## config.mk

```make
export PLATFORM = asap7
export DESIGN_NAME = switch_arbiter
export DESIGN_NICKNAME = d
export VERILOG_FILES = /design/src/rtl/switch_pkg.sv /design/src/rtl/rr_arbiter.sv /design/src/rtl/switch_arbiter.sv
export SDC_FILE = /design/constraint.sdc
export NUM_CORES = 1
export LEC_CHECK = 0
export ABC_CLOCK_PERIOD_IN_PS = 1030
export BUFFER_PORTS_ARGS = -buffer_cell BUFx2_ASAP7_75t_R
export CAP_MARGIN = 10
export CORE_MARGIN = 2
export CORE_UTILIZATION = 50
export CORNER = TC
export CTS_CLUSTER_SIZE = 28
export DETAILED_ROUTE_END_ITERATION = 10
export PLACE_DENSITY = 0.72
export RECOVER_POWER = 100
export SLEW_MARGIN = 20
export SYNTH_ARGS = -nofsm -noshare
export SYNTH_HDL_FRONTEND = slang
export SYNTH_HIERARCHICAL = 1
export SYNTH_MINIMUM_KEEP_SIZE = 0
export SYNTH_SLANG_ARGS = --single-unit
```

## constraint.sdc

```tcl
# times in ps, capacitances in fF
create_clock -name clk -period 1030 [get_ports clk]
set_input_delay 154.5 -clock clk [delete_from_list [all_inputs] [get_ports clk]]
set_output_delay 154.5 -clock clk [all_outputs]
set_load 10 [all_outputs]
```

## src/rtl/switch_pkg.sv

```systemverilog
// Shared types and constants for the 4-port switch arbiter.
//   PORTn_SOURCE : one-hot source identifiers
//   slot_state_t : per-ingress buffer slot state
//   pkt_t        : buffered packet (source, original target mask, payload)
package switch_pkg;

  localparam int NUM_PORTS = 4;

  localparam logic [3:0] PORT0_SOURCE = 4'b0001;
  localparam logic [3:0] PORT1_SOURCE = 4'b0010;
  localparam logic [3:0] PORT2_SOURCE = 4'b0100;
  localparam logic [3:0] PORT3_SOURCE = 4'b1000;

  typedef enum logic {
    EMPTY   = 1'b0,
    PENDING = 1'b1
  } slot_state_t;

  typedef struct packed {
    logic [3:0] src;
    logic [3:0] tgt;
    logic [7:0] dat;
  } pkt_t;

endpackage

```

## src/rtl/rr_arbiter.sv

```systemverilog
// Four-way round-robin arbiter for one egress port.
//   clk, rst_n : clock, asynchronous active-low reset
//   req[3:0]   : requesting slots
//   gnt[3:0]   : one-hot grant, zero when nothing requests
// The pointer holds the last granted index; the search starts one above it.
// Reset value 3 gives slot 0 first priority.
module rr_arbiter (
  input  logic       clk,
  input  logic       rst_n,
  input  logic [3:0] req,
  output logic [3:0] gnt
);

  logic [1:0] ptr;
  logic [1:0] gnt_idx;
  logic [1:0] idx;

  // Walk from the lowest to the highest priority offset so the last hit,
  // i.e. the nearest requester above ptr, is the one that sticks.
  always_comb begin
    gnt     = '0;
    gnt_idx = ptr;
    idx     = '0;
    for (int k = 4; k >= 1; k--) begin
      idx = ptr + k[1:0];
      if (req[idx]) begin
        gnt      = '0;
        gnt[idx] = 1'b1;
        gnt_idx  = idx;
      end
    end
  end

  always_ff @(posedge clk or negedge rst_n) begin
    if (!rst_n) begin
      ptr <= 2'd3;
    end else if (|req) begin
      ptr <= gnt_idx;
    end
  end

endmodule

```

## src/rtl/switch_arbiter.sv

```systemverilog
// Ingress buffering, multicast expansion and per-egress round-robin sharing
// for the 4-port switch.
//   clk, rst_n     : clock, asynchronous active-low reset
//   in_valid[i]    : packet strobe from ingress i (one cycle per packet)
//   in_source/in_target/in_data : per-ingress fields, slice i = [W*i +: W]
//   in_ready[i]    : slot i accepts a packet this cycle
//   out_valid[j]   : registered valid on egress j
//   out_source/out_target/out_data : packet on egress j (held when idle)
//   drop_count     : saturating count of packets hitting a busy slot
//   illegal_count  : saturating count of packets with no effective target
module switch_arbiter #(
  parameter int NUM_PORTS = switch_pkg::NUM_PORTS,
  parameter int CNT_W     = 8
) (
  input  logic                   clk,
  input  logic                   rst_n,
  input  logic [NUM_PORTS-1:0]   in_valid,
  input  logic [4*NUM_PORTS-1:0] in_source,
  input  logic [4*NUM_PORTS-1:0] in_target,
  input  logic [8*NUM_PORTS-1:0] in_data,
  output logic [NUM_PORTS-1:0]   in_ready,
  output logic [NUM_PORTS-1:0]   out_valid,
  output logic [4*NUM_PORTS-1:0] out_source,
  output logic [4*NUM_PORTS-1:0] out_target,
  output logic [8*NUM_PORTS-1:0] out_data,
  output logic [CNT_W-1:0]       drop_count,
  output logic [CNT_W-1:0]       illegal_count
);
  import switch_pkg::*;

  function automatic logic [CNT_W-1:0] sat_add(input logic [CNT_W-1:0] a,
                                               input logic [2:0]       b);
    logic [CNT_W:0] s;
    s = {1'b0, a} + (CNT_W+1)'(b);
    return s[CNT_W] ? '1 : s[CNT_W-1:0];
  endfunction

  slot_state_t state     [NUM_PORTS];
  slot_state_t state_nxt [NUM_PORTS];
  pkt_t        pkt       [NUM_PORTS];
  logic [3:0]  rem       [NUM_PORTS];
  logic [3:0]  rem_nxt   [NUM_PORTS];
  logic [3:0]  eff       [NUM_PORTS];
  logic [3:0]  won       [NUM_PORTS];  // won[i][j]: slot i granted on egress j
  logic [3:0]  req       [NUM_PORTS];  // req[j][i]: slot i wants egress j
  logic [3:0]  gnt       [NUM_PORTS];  // gnt[j][i]: egress j grants slot i
  pkt_t        sel       [NUM_PORTS];
  logic [NUM_PORTS-1:0] cap;
  logic [2:0]  n_drop;
  logic [2:0]  n_ill;

  // Request / grant cross-bar between slots and egress arbiters.
  always_comb begin
    for (int j = 0; j < NUM_PORTS; j++) begin
      for (int i = 0; i < NUM_PORTS; i++) begin
        req[j][i] = (state[i] == PENDING) && rem[i][j];
        won[i][j] = gnt[j][i];
      end
    end
  end

  for (genvar j = 0; j < NUM_PORTS; j++) begin : g_arb
    rr_arbiter u_arb (
      .clk   (clk),
      .rst_n (rst_n),
      .req   (req[j]),
      .gnt   (gnt[j])
    );
  end

  // A slot is reusable in the same cycle its last outstanding copy is granted.
  always_comb begin
    for (int i = 0; i < NUM_PORTS; i++) begin
      eff[i]      = in_target[4*i +: 4] & ~(4'(1) << i);
      in_ready[i] = (state[i] == EMPTY) || ((rem[i] & ~won[i]) == 4'b0000);
    end
  end

  always_comb begin
    cap    = '0;
    n_drop = '0;
    n_ill  = '0;
    for (int i = 0; i < NUM_PORTS; i++) begin
      state_nxt[i] = state[i];
      rem_nxt[i]   = rem[i];
      if (state[i] == PENDING) begin
        rem_nxt[i] = rem[i] & ~won[i];
        if (rem_nxt[i] == 4'b0000) state_nxt[i] = EMPTY;
      end
      // A capture overrides the free: the new packet takes the slot.
      if (in_valid[i] && in_ready[i] && eff[i] != 4'b0000) begin
        cap[i]       = 1'b1;
        state_nxt[i] = PENDING;
        rem_nxt[i]   = eff[i];
      end
      n_drop = n_drop + 3'(in_valid[i] & ~in_ready[i]);
      n_ill  = n_ill  + 3'(in_valid[i] & in_ready[i] & (eff[i] == 4'b0000));
    end
  end

  always_ff @(posedge clk or negedge rst_n) begin
    if (!rst_n) begin
      for (int i = 0; i < NUM_PORTS; i++) begin
        state[i] <= EMPTY;
        rem[i]   <= '0;
      end
      drop_count    <= '0;
      illegal_count <= '0;
    end else begin
      for (int i = 0; i < NUM_PORTS; i++) begin
        state[i] <= state_nxt[i];
        rem[i]   <= rem_nxt[i];
      end
      drop_count    <= sat_add(drop_count, n_drop);
      illegal_count <= sat_add(illegal_count, n_ill);
    end
  end

  // Packet contents are only meaningful while the slot is PENDING.
  always_ff @(posedge clk) begin
    for (int i = 0; i < NUM_PORTS; i++) begin
      if (cap[i]) begin
        pkt[i] <= '{src: in_source[4*i +: 4], tgt: in_target[4*i +: 4],
                    dat: in_data[8*i +: 8]};
      end
    end
  end

  always_comb begin
    for (int j = 0; j < NUM_PORTS; j++) begin
      sel[j] = '0;
      for (int i = 0; i < NUM_PORTS; i++) begin
        if (gnt[j][i]) sel[j] = pkt[i];
      end
    end
  end

  // Egress output register stage.
  always_ff @(posedge clk or negedge rst_n) begin
    if (!rst_n) begin
      out_valid  <= '0;
      out_source <= '0;
      out_target <= '0;
      out_data   <= '0;
    end else begin
      for (int j = 0; j < NUM_PORTS; j++) begin
        out_valid[j] <= |gnt[j];
        if (|gnt[j]) begin
          out_source[4*j +: 4] <= sel[j].src;
          out_target[4*j +: 4] <= sel[j].tgt;
          out_data[8*j +: 8]   <= sel[j].dat;
        end
      end
    end
  end

endmodule

```

Yosys cells after proc, flatten, opt, wreduce, memory -nomap -nowiden
Memory sizes are Yosys's and may differ from the RTL's. Index checks and enable logic that the tools add are counted. W data, S select, Z words.

Register bits after elaboration: 112. Bits in writable memories: 64. Output and inout port bits: 88. Logic and storage cells: 326. Memories: 1.

Memories: pkt (words 4, bits a word 16, rd ports 4, clocked after memory_dff 0, wr ports 4, line switch_arbiter.sv:40) `pkt_t pkt [NUM_PORTS];`.

Add/sub/neg operators: 20. Magnitude comparators: 32. Multiplexer cells: 142. Bitwise operators: 28. Reduce and logical (&&, ||, !) cells: 76.

Operators by type and width (number): $mux W16 (16); $mux W4 (24); $mux W1 (56); $lt A2 B3 Y1 const B (16); $logic_and A1 B1 Y1 (40); $bmux W1 S2 (16); $demux W1 S2 (16); $ge A2 B1 Y1 const B (16); $logic_not A4 Y1 (8); $reduce_or A4 Y1 (8); $mux W2 (12); $add A8 B3 Y9 (2); $add A2 B2 Y2 const B (8); $and A4 B4 Y4 (4); $mux W8 (2); $not A4 Y4 (4); $reduce_bool A4 Y1 (4); $and A1 B3 Y3 (4); $not A1 Y3 (4); $reduce_bool A3 Y1 (4); $add A3 B3 Y3 (3); $add A2 B1 Y2 const B (4); $and A1 B1 Y1 (8); $reduce_and A2 Y1 (4); 6 further kinds (15).

Logic depth before layout (Yosys ltp)
Gate-level depths: netlist of run 1.

Depth in word-level cells: 19. Mapped depth: 21. Depth with buffers taken out: 18.

Hierarchy
Netlist of run 1, hierarchy kept.

By module, submodules not included: switch_arbiter (instances 1, cells an instance 1019, area an instance 136.673 um^2, sequential area each 58.087 um^2); rr_arbiter (g_arb[1].u_arb ...) (instances 3, cells an instance 36, area an instance 4.010 um^2, sequential area each 0.758 um^2); rr_arbiter (g_arb[0].u_arb) (instances 1, cells an instance 33, area an instance 3.762 um^2, sequential area each 0.758 um^2).

Least setup slack after synthesis of run 1
Ideal clock, no wire load.

Path kind: register to register. From: register state[0] (netlist bit). To: register drop_count[6]. Library setup time: 18.9 ps. Data arrival time: 681.4 ps. Required time: 1011.1 ps. Setup slack: 329.8 ps. Cell stages (with the launch flop): 21. Path buffers: 4. Cells stage by stage: DFFASRHQNx1 BUFx2 NOR2x1 OR2x2 OA21x2 NOR2x1 OA21x2 BUFx2 OA22x2 AO21x1 BUFx2 NOR2x1 FAx1 OR3x1 BUFx6f XOR2x2 FAx1 OA22x2 OR5x1 XNOR2x2 AO21x2.

RTL lines: start, declared (line switch_arbiter.sv:38) `slot_state_t state [NUM_PORTS];`; start signal, assigned by index (line switch_arbiter.sv:111) `state[i] <= state_nxt[i];`; end signal, assigned (line switch_arbiter.sv:114) `drop_count <= sat_add(drop_count, n_drop);`; end, declared (line switch_arbiter.sv:26) `output logic [CNT_W-1:0] drop_count,`.

==> results of run 1 <==
==> registers in the layout, summed over array words and instances (netlist names) <==
register and flops:
out_target 16, illegal_count 8, g_arb.u_arb/ptr 8, out_source 16, state 4, out_data 32
rem 16, out_valid 4, pkt 64, drop_count 8
==> routing by layer <==
| layer | wire length [um] | up-vias | GRT usage |
|---|---|---|---|
| M7 | 0 | - | 0 |
| M5 | 120 | 8 | 0.0229 |
| M1 | - | 4261 | - |
| M3 | 1740 | 993 | 0.184 |
| M2 | 1460 | 6194 | 0.242 |
| M6 | 13 | 0 | 0.00256 |
| M4 | 562 | 124 | 0.0401 |
==> worst paths after layout <==
kind / depth (start not counted) / slack (ps) / to
max in group asynchronous: 2 / 690 / g_arb[3].u_arb/ptr[1]
hold reg to reg: 1 / 57 / out_data[26]
setup / recovery: 16 / 208 / drop_count[6]
setup reg to reg: 16 / 208 / drop_count[6]
min in group asynchronous: 1 / 90 / out_data[11]
hold / removal: 1 / 57 / out_data[26]
==> stage by stage <==
step	area, sq um	total power, mW	utilization	hold slack (ps)
2_1_floorplan	157	1.33	-	55.1
3_3_place_gp	166	1.45	0.552	56.8
3_5_place_dp	166	1.46	0.553	57.7
4_1_cts	172	1.63	0.574	57.0
5_1_grt	172	1.68	0.573	58.2
6_report	172	1.63	0.573	56.9
==> power by group <==
group | internal (mW) | switching [mW] | total (mW)
registers | 0.368 | 0.126 | 0.494
logic | 0.386 | 0.577 | 0.963
clock network | 0.0876 | 0.0873 | 0.175
==> cell type report <==
cell class | instances | area, sq um | area share
Timing Repair Buffer | 165 | 12.1 | 0.0700
Tap cell | 128 | 3.73 | 0.0217
Sequential cell | 176 | 61.1 | 0.355
Inverter | 168 | 7.55 | 0.0439
Multi-Input combinational cell | 729 | 76.5 | 0.444
Tie cell | 112 | 4.90 | 0.0285
Clock buffer | 19 | 3.92 | 0.0228
Clock inverter | 13 | 2.41 | 0.0140
==> critical path, cell delays in order, from the launching register on <==
cell	delay [ps]
DFFASRHQNx1	95
NOR2x1	55
NOR2x1	30
AO21x1	26
AO22x1	25
AND2x2	67
OA22x2	46
AO21x1	43
NOR2x1	34
FAx1	106
OR3x1	65
XOR2x2	46
FAx1	29
OA22x2	32
OR5x1	48
XNOR2x2	30
AO21x2	15
==> kinds of logic (layout without fill, tap and decap cells) <==
logic type / count (synthesis) / after routing / share of synthesized area
flip-flops: 176 / 176 / 0.401
other: 5 / 112 / 0.00143
buffers and inverters: 250 / 365 / 0.0959
AO/OA/AOI/OAI: 339 / 339 / 0.264
XOR/XNOR: 9 / 9 / 0.00947
AND/OR/NAND/NOR: 374 / 374 / 0.219
adder cells (fa/ha/maj): 7 / 7 / 0.00889
==> synth_stat cells (10+ instances only) <==
master       instances
BUFx6f              13
OA211x2             78
OA22x2              10
OA21x2              29
OAI22x1             18
AND2x2              69
NAND2x1             20
BUFx2               61
NOR2x1             106
INVx1              160
OR2x2               12
AOI21x1             14
AOI211x1            46
AO21x1              97
AND3x1              28
OR3x1              126
DFFASRHQNx1        112
DFFHQNx1            64
AO32x1              13
==> run metrics, run 1 <==
Seq/Total Area, Yosys=0.401; RSZ-0062 raised after global routing=no; Worst-path clk slew=19 ps; clock sink total=176; initial cell density of the core=0.507; static leakage=122 nW; fin. max-slew vios=0; ys async rst share=0.636; pin count of the biggest net entering global routing=48; Finished Layout Cells=1510; vias in the first global route=10100; Max Root-Sink Buffers=2; Post-CTS Setup Inserts=0; P&R area growth vs syn=12.9%; synthesized cell area=152 sq um; post-synth top area cell=DFFASRHQNx1; first-pass GRT wire length=5790 um; status=finished clean; DR pass1 iterations=4; Initial DRC Count=306; Synth top area share=0.278; crit path DAT=890 ps; Power Density=approximately 9500 nW/um^2; Top Ports=158; GRT Overall Usage=0.0998; share of layout cells above drive strength 1=0.310; Hold-fix buffers, CTS=0; CP Launch Type=register; CTS Root Cell=BUFx4; ys flop type=DFFASRHQNx1; DP HPWL=2920 um; kind of critical path=reg -> reg; CP Launch Point=state[2]; RR Startpoint=state[2]; Max Cap Viol=0; setup TNS=0 ps; CP Max Fanout=34; Area contributors post-synth=DFFASRHQNx1 (28%), DFFHQNx1 (12%), OR3x1 (7.2%), NOR2x1 (6.1%), OA211x2 (6.0%); Die X=21.5 um; num rows=64; Syn. warnings=36; Post-CTS Resized=0; fin crit share=0.799; total grt overflow=0; WL/cell=2.58 um; synth unique cells=39; Period minus WS final=approximately 820 ps; Antenna diodes=0; clock buffer count from CTS=17; most common cell after layout, fill and taps aside=BUFx2; most frequent cells in the layout=BUFx2 (163), INVx1 (160), OR3x1 (126), DFFASRHQNx1 (112), TIEHIx1 (112); Max Freq=1.22 GHz; total number of vias=11600; CTS tree=done; mean post-synth cell area=roughly 0.13 sq um; Via density=roughly 7.7; final setup violation count=0; port bufs=157; Die Span Y=21.5 um; Routed WL=3900 um; DRC Markers=0; Hold WC Path Type=reg -> reg; final worst slack=208 ps; Die ar.=between 400 and 500 sq um; clock latency on the worst-skew pair=89 ps; H-tree Lvls=4; fillers=about 1600; Final Hold Vio Count=0; Syn Inst Count=1160; hold path start=out_data[26]; Final ANT Viol Nets=0; global placement routability congestion=about 0.58; FF+latch count, synth=approximately 180; Final Net Count=1445; Core Area=300 sq um; headroom to the max-slew limit=0.144; VDD IR max=2330 uV; dpl cells=approximately 1500; Worst Max-Slew Pin Slew=274 ps; skew final=7.46 ps; post-place setup slack=225 ps; critical path capture point type=register; Req. time, crit path=1098 ps
No activity file was read; power rests on OpenSTA's default activity.
==> inputs of run 2 (changes only) <==
--- a/config.mk
+++ b/config.mk
@@ -5,7 +5,7 @@
 export SDC_FILE = /design/constraint.sdc
 export NUM_CORES = 1
 export LEC_CHECK = 0
-export ABC_CLOCK_PERIOD_IN_PS = 1030
+export ABC_CLOCK_PERIOD_IN_PS = 685
 export BUFFER_PORTS_ARGS = -buffer_cell BUFx2_ASAP7_75t_R
 export CAP_MARGIN = 10
 export CORE_MARGIN = 2
@@ -13,7 +13,7 @@
 export CORNER = TC
 export CTS_CLUSTER_SIZE = 28
 export DETAILED_ROUTE_END_ITERATION = 10
-export PLACE_DENSITY = 0.72
+export PLACE_DENSITY = 0.75
 export RECOVER_POWER = 100
 export SLEW_MARGIN = 20
 export SYNTH_ARGS = -nofsm -noshare
==> constraint.sdc (replaced) <==
# times in ps, capacitances in fF
create_clock -name clk -period 685 [get_ports clk]
set_input_delay 102.75 -clock clk [delete_from_list [all_inputs] [get_ports clk]]
set_output_delay 102.75 -clock clk [all_outputs]
set_load 10 [all_outputs]
==> run 2 against run 1 <==
Compared with the run above: die area stayed put; worst hold slack worse by 30 ps; total power is 53% higher; critical path depth stayed put; combinational power is 54% higher; core utilization is 0.60 points higher; sequential share of layout area is 0.37 points lower; via count is 2.9% higher; sequential cell count stayed put; critical path type unchanged.
==> run metrics, run 2 (synthesis gave the netlist of run 1 again) <==
largest register by flop count=pkt; final setup violation count=0; Period minus WS final=about 650 ps; tightest hold margin=26.7 ps; CP Launch Type=register; total number of vias=11900; most common cell after layout, fill and taps aside=BUFx2; DR pass1 iterations=4; num rows=64; vias in the first global route=between 10000 and 15000; Req. time, crit path=754 ps; Die ar.=approximately 460 sq um; skew final=~6.9 ps; Final Hold Vio Count=0; pin count of the biggest net entering global routing=59; crit path DAT=between 700 and 800 ps; Die Span Y=21.5 um; dpl cells=1494; critical path capture point type=register; RSZ-0062 raised after global routing=no; flop-to-flop setup slack=between 30 and 40 ps; Routed WL=4010 um; Core Area=300 sq um; clock sink total=176; DP HPWL=2970 um; max reg flops=64; global placement routability congestion=0.606; Finished Layout Cells=1527; reg2reg path depth=16; Initial DRC Count=351; Worst Max-Slew Pin Slew=259 ps; WL/cell=2.63 um; Max Freq=1.53 GHz; total grt overflow=0; CP Max Fanout=7; setup TNS=0 ps; Largest regs=pkt (64), out_data (32); Post-CTS Resized=0; CTS tree=done; clock latency on the worst-skew pair=between 80 and 90 ps; fin crit share=0.954; DRC Markers=0; Top Ports=roughly 160; CTS Root Cell=BUFx4; most frequent cells in the layout=BUFx2 (172), INVx1 (160), OR3x1 (126), DFFASRHQNx1 (112), TIEHIx1 (112); Hold WC Path Type=in -> async; Final ANT Viol Nets=0; Power Density=14400 nW/um^2; Total Power=2.50 mW; GRT Overall Usage=0.102; status=finished clean; H-tree Lvls=4; clock buffer count from CTS=17; initial cell density of the core=0.507; final worst slack=about 32 ps; Die X=approximately 21 um; post-place setup slack=2.66 ps; port bufs=approximately 160; Worst-path clk slew=22 ps; Hold-fix buffers, CTS=0; Max Root-Sink Buffers=2; kind of critical path=reg -> reg; Antenna diodes=0; fin. max-slew vios=0; Via density=7.80; P&R area growth vs syn=14.1%; static leakage=124 nW; first-pass GRT wire length=a little under 6000 um; Final Net Count=1462; Max Cap Viol=0; VDD IR max=4220 uV; share of layout cells above drive strength 1=0.320; headroom to the max-slew limit=0.190
-- run 2: cell types whose count changed in the layout (fill, tap and decap cells not counted), moves of 3 or more --
| cell | previous run | this run |
|---|---|---|
| BUFx2 | 163 | 172 |
| BUFx3 | 2 | 10 |
| INVx3 | 9 | 6 |
| INVx8 | 0 | 3 |
-- run 2: power breakdown --
group	leakage [nW]	total (mW)	switching, mW	internal [mW]
logic	82.2	1.48	0.882	0.596
clock network	8.27	0.278	0.139	0.140
registers	34.0	0.740	0.187	0.553
-- run 2: critical path, stage by stage (launching register included) --
cell         delay [ps]
DFFASRHQNx1          77
BUFx3                33
NOR2x1               27
OR2x2                33
AO221x2              35
INVx1                20
OA22x2               27
AO21x1               26
NOR2x1               20
FAx1                 79
OR3x1                54
XOR2x2               46
FAx1                 28
OA22x2               31
OR5x1                48
XNOR2x2              30
AO21x2               15
-- run 2: what timing repair did --
| action | CTS | global route |
|---|---|---|
| endpoints found under the setup margin | 1 | 0 |
| endpoints found under the hold margin | 0 | 0 |
| setup buffers | 1 | 0 |
-- run 2: cell type report --
| class | count | area, sq um |
|---|---|---|
| Sequential cell | 176 | 61.1 |
| Clock inverter | 12 | 2.58 |
| Fill cell | 1611 | 126 |
| Tie cell | 112 | 4.90 |
| Inverter | 168 | 7.55 |
| Tap cell | 128 | 3.73 |
| Multi-Input combinational cell | 729 | 76.6 |
| Timing Repair Buffer | 182 | 13.4 |
| Clock buffer | 20 | 4.13 |
-- run 2: path summary, 6_finish.rpt --
kind | from | to
min reg2reg | out_target[13] | out_target[13]
max | state[0] | drop_count[6]
min | rst_n | out_source[12]
min in group clk | in_source[4] | pkt[1][12]
max in group asynchronous | rst_n | g_arb[3].u_arb/ptr[1]
max reg2reg | state[0] | drop_count[6]
-- run 2: layer usage --
metal	vias up	global-route usage	routed length, um
M6	0	0	0
M5	2	0.0213	110
M1	4296	-	-
M7	-	0	0
M2	6332	0.242	1430
M4	133	0.0409	641
M3	1150	0.195	1820
-- run 2: stage by stage --
stage / area [sq um] / util
after global placement: 167 / 0.557
after detailed placement: 167 / 0.557
after CTS: 174 / 0.580
after global routing: 174 / 0.579
final: 174 / 0.579
after floorplan: 157 / -
==> inputs of run 3 (changes only) <==
--- a/config.mk
+++ b/config.mk
@@ -11,6 +11,7 @@
 export CORE_MARGIN = 2
 export CORE_UTILIZATION = 50
 export CORNER = TC
+export CTS_BUF_LIST = BUFx4_ASAP7_75t_R
 export CTS_CLUSTER_SIZE = 28
 export DETAILED_ROUTE_END_ITERATION = 10
 export PLACE_DENSITY = 0.75
==> run 3 against run 2 <==
Compared with the run above: fmax up 0.69%; count of clock-buffer cells in the layout down 3; register-to-register slack better by 4 ps; clock skew up 2.8 ps; total power down 3.6%; combinational power about the same; die area unchanged; via count down 0.79%; worst hold slack better by 1.6 ps; sequential share of layout area up 0.44 points; core utilization down 0.71 points; critical path type unchanged.
==> run metrics, run 3 (synthesis gave the netlist of run 1 again) <==
status=finished clean; Top Ports=158; setup TNS=0 ps; total number of vias=11800; CP max stage delay=81 ps; CTS Root Cell=BUFx4; dpl cells=1494; Final Hold Vio Count=0; Max Cap Viol=0; DRC Markers=0; num rows=64; post-place setup slack=approximately 2.7 ps; CP Launch Type=register; H-tree Lvls=4; Die X=21.5 um; Routed WL=3970 um; RSZ-0062 raised after global routing=no; first-pass GRT wire length=between 5000 and 6000 um; GRT Overall Usage=0.101; WP buf/inv=7; kind of critical path=reg -> reg; CP cell instances=BUFx3 -> NOR2x2 -> OR2x2 -> AO221x2 -> INVx1 -> OA22x2 -> AO21x1 -> INVx1 -> OR3x1 -> FAx1 -> INVx1 -> FAx1 -> INVx1 -> FAx1 -> INVx1 -> OR5x1 -> INVx1 -> AND3x1 -> OR2x2; total grt overflow=0; largest register by flop count=pkt; Initial DRC Count=372; skew final=9.71 ps; Worst-path clk slew=35 ps; vias in the first global route=10100; Max Root-Sink Buffers=2; Final Net Count=1462; Antenna diodes=0; Period minus WS final=649 ps; crit path DAT=714 ps; Largest regs=pkt (64), out_data (32); Hold WC Path Type=in -> async; Final ANT Viol Nets=0; Die Span Y=21.5 um; port bufs=157; most frequent cells in the layout=BUFx2 (172), INVx1 (160), OR3x1 (126), DFFASRHQNx1 (112), TIEHIx1 (112); static leakage=121 nW; share of layout cells above drive strength 1=0.321; VDD IR max=3920 uV; Layout Utilization=0.572; clock buffer count from CTS=17; Die ar.=roughly 460 sq um; Req. time, crit path=750 ps; initial cell density of the core=0.507; final worst slack=36.3 ps; Via density=7.74; CP Max Fanout=7; clock latency on the worst-skew pair=around 83 ps; Power Density=14000 nW/um^2; global placement routability congestion=0.606; headroom to the max-slew limit=0.198; WL/cell=2.60 um; fin crit share=0.947; Hold-fix buffers, CTS=0; Core Area=between 300 and 400 sq um; DR pass1 iterations=6; Total Power=2.41 mW; Finished Layout Cells=1527; fillers=1636; Max Freq=roughly 1.5 GHz; slowest stage cell, crit path=DFFASRHQNx1; fin. max-slew vios=0; Area after DPL=167 sq um; Worst Max-Slew Pin Slew=roughly 260 ps; Top Family by Delay on Critical Path=simple AND/OR/NAND/NOR gates; pin count of the biggest net entering global routing=59; DP HPWL=2970 um; tightest hold margin=28.4 ps; CTS tree=done; max reg flops=64; final setup violation count=0; P&R area growth vs syn=12.7%; clock sink total=roughly 180; most common cell after layout, fill and taps aside=BUFx2; critical path capture point type=register; cell mode on critical path=INVx1; fin area=~170 sq um
## run 3: cell types whose count changed in the layout (fill, tap and decap cells not counted), sizes merged
cell,change
BUF,-3
INV,+3
## run 3: timing repair
action	4_1_cts	5_1_grt
endpoints found under the setup margin	1	0
setup buffers	1	0
gates resized for setup	0	0
endpoints found under the hold margin	0	0
## run 3: layout make-up
type / count / area, sq um / area share
clock buffers: 17 / 1.74 / 0.0101
clock inverters: 15 / 2.78 / 0.0162
inverters: 168 / 7.55 / 0.0439
multi-input cells: 729 / 76.6 / 0.446
flip-flops and latches: 176 / 61.1 / 0.356
well taps: 128 / 3.73 / 0.0217
tie cells: 112 / 4.90 / 0.0285
repair buffers: 182 / 13.4 / 0.0781
## run 3: power by group
group          internal [mW]  switching [mW]
Sequential             0.551           0.186
Clock                 0.0611           0.131
Combinational          0.597           0.881
## run 3: worst paths after layout
path                       slack (ps)  cells past startpoint               endpoint    startpoint
min in group clk                   34                      2             pkt[1][12]  in_source[4]
min                                28                      1           out_data[23]         rst_n
max reg2reg                        36                     19       illegal_count[4]      state[0]
max in group asynchronous         475                      2  g_arb[3].u_arb/ptr[1]         rst_n
min reg2reg                        55                      1           out_data[28]  out_data[28]
max                                36                     19       illegal_count[4]      state[0]
## run 3: layer usage
metal  vias up  routed length, um  global-route usage
M5           0                107              0.0211
M7           -                  0                   0
M3        1093               1800               0.193
M2        6312               1430               0.241
M1        4296                  -                   -
M4         118                635              0.0397
M6           0                  0                   0
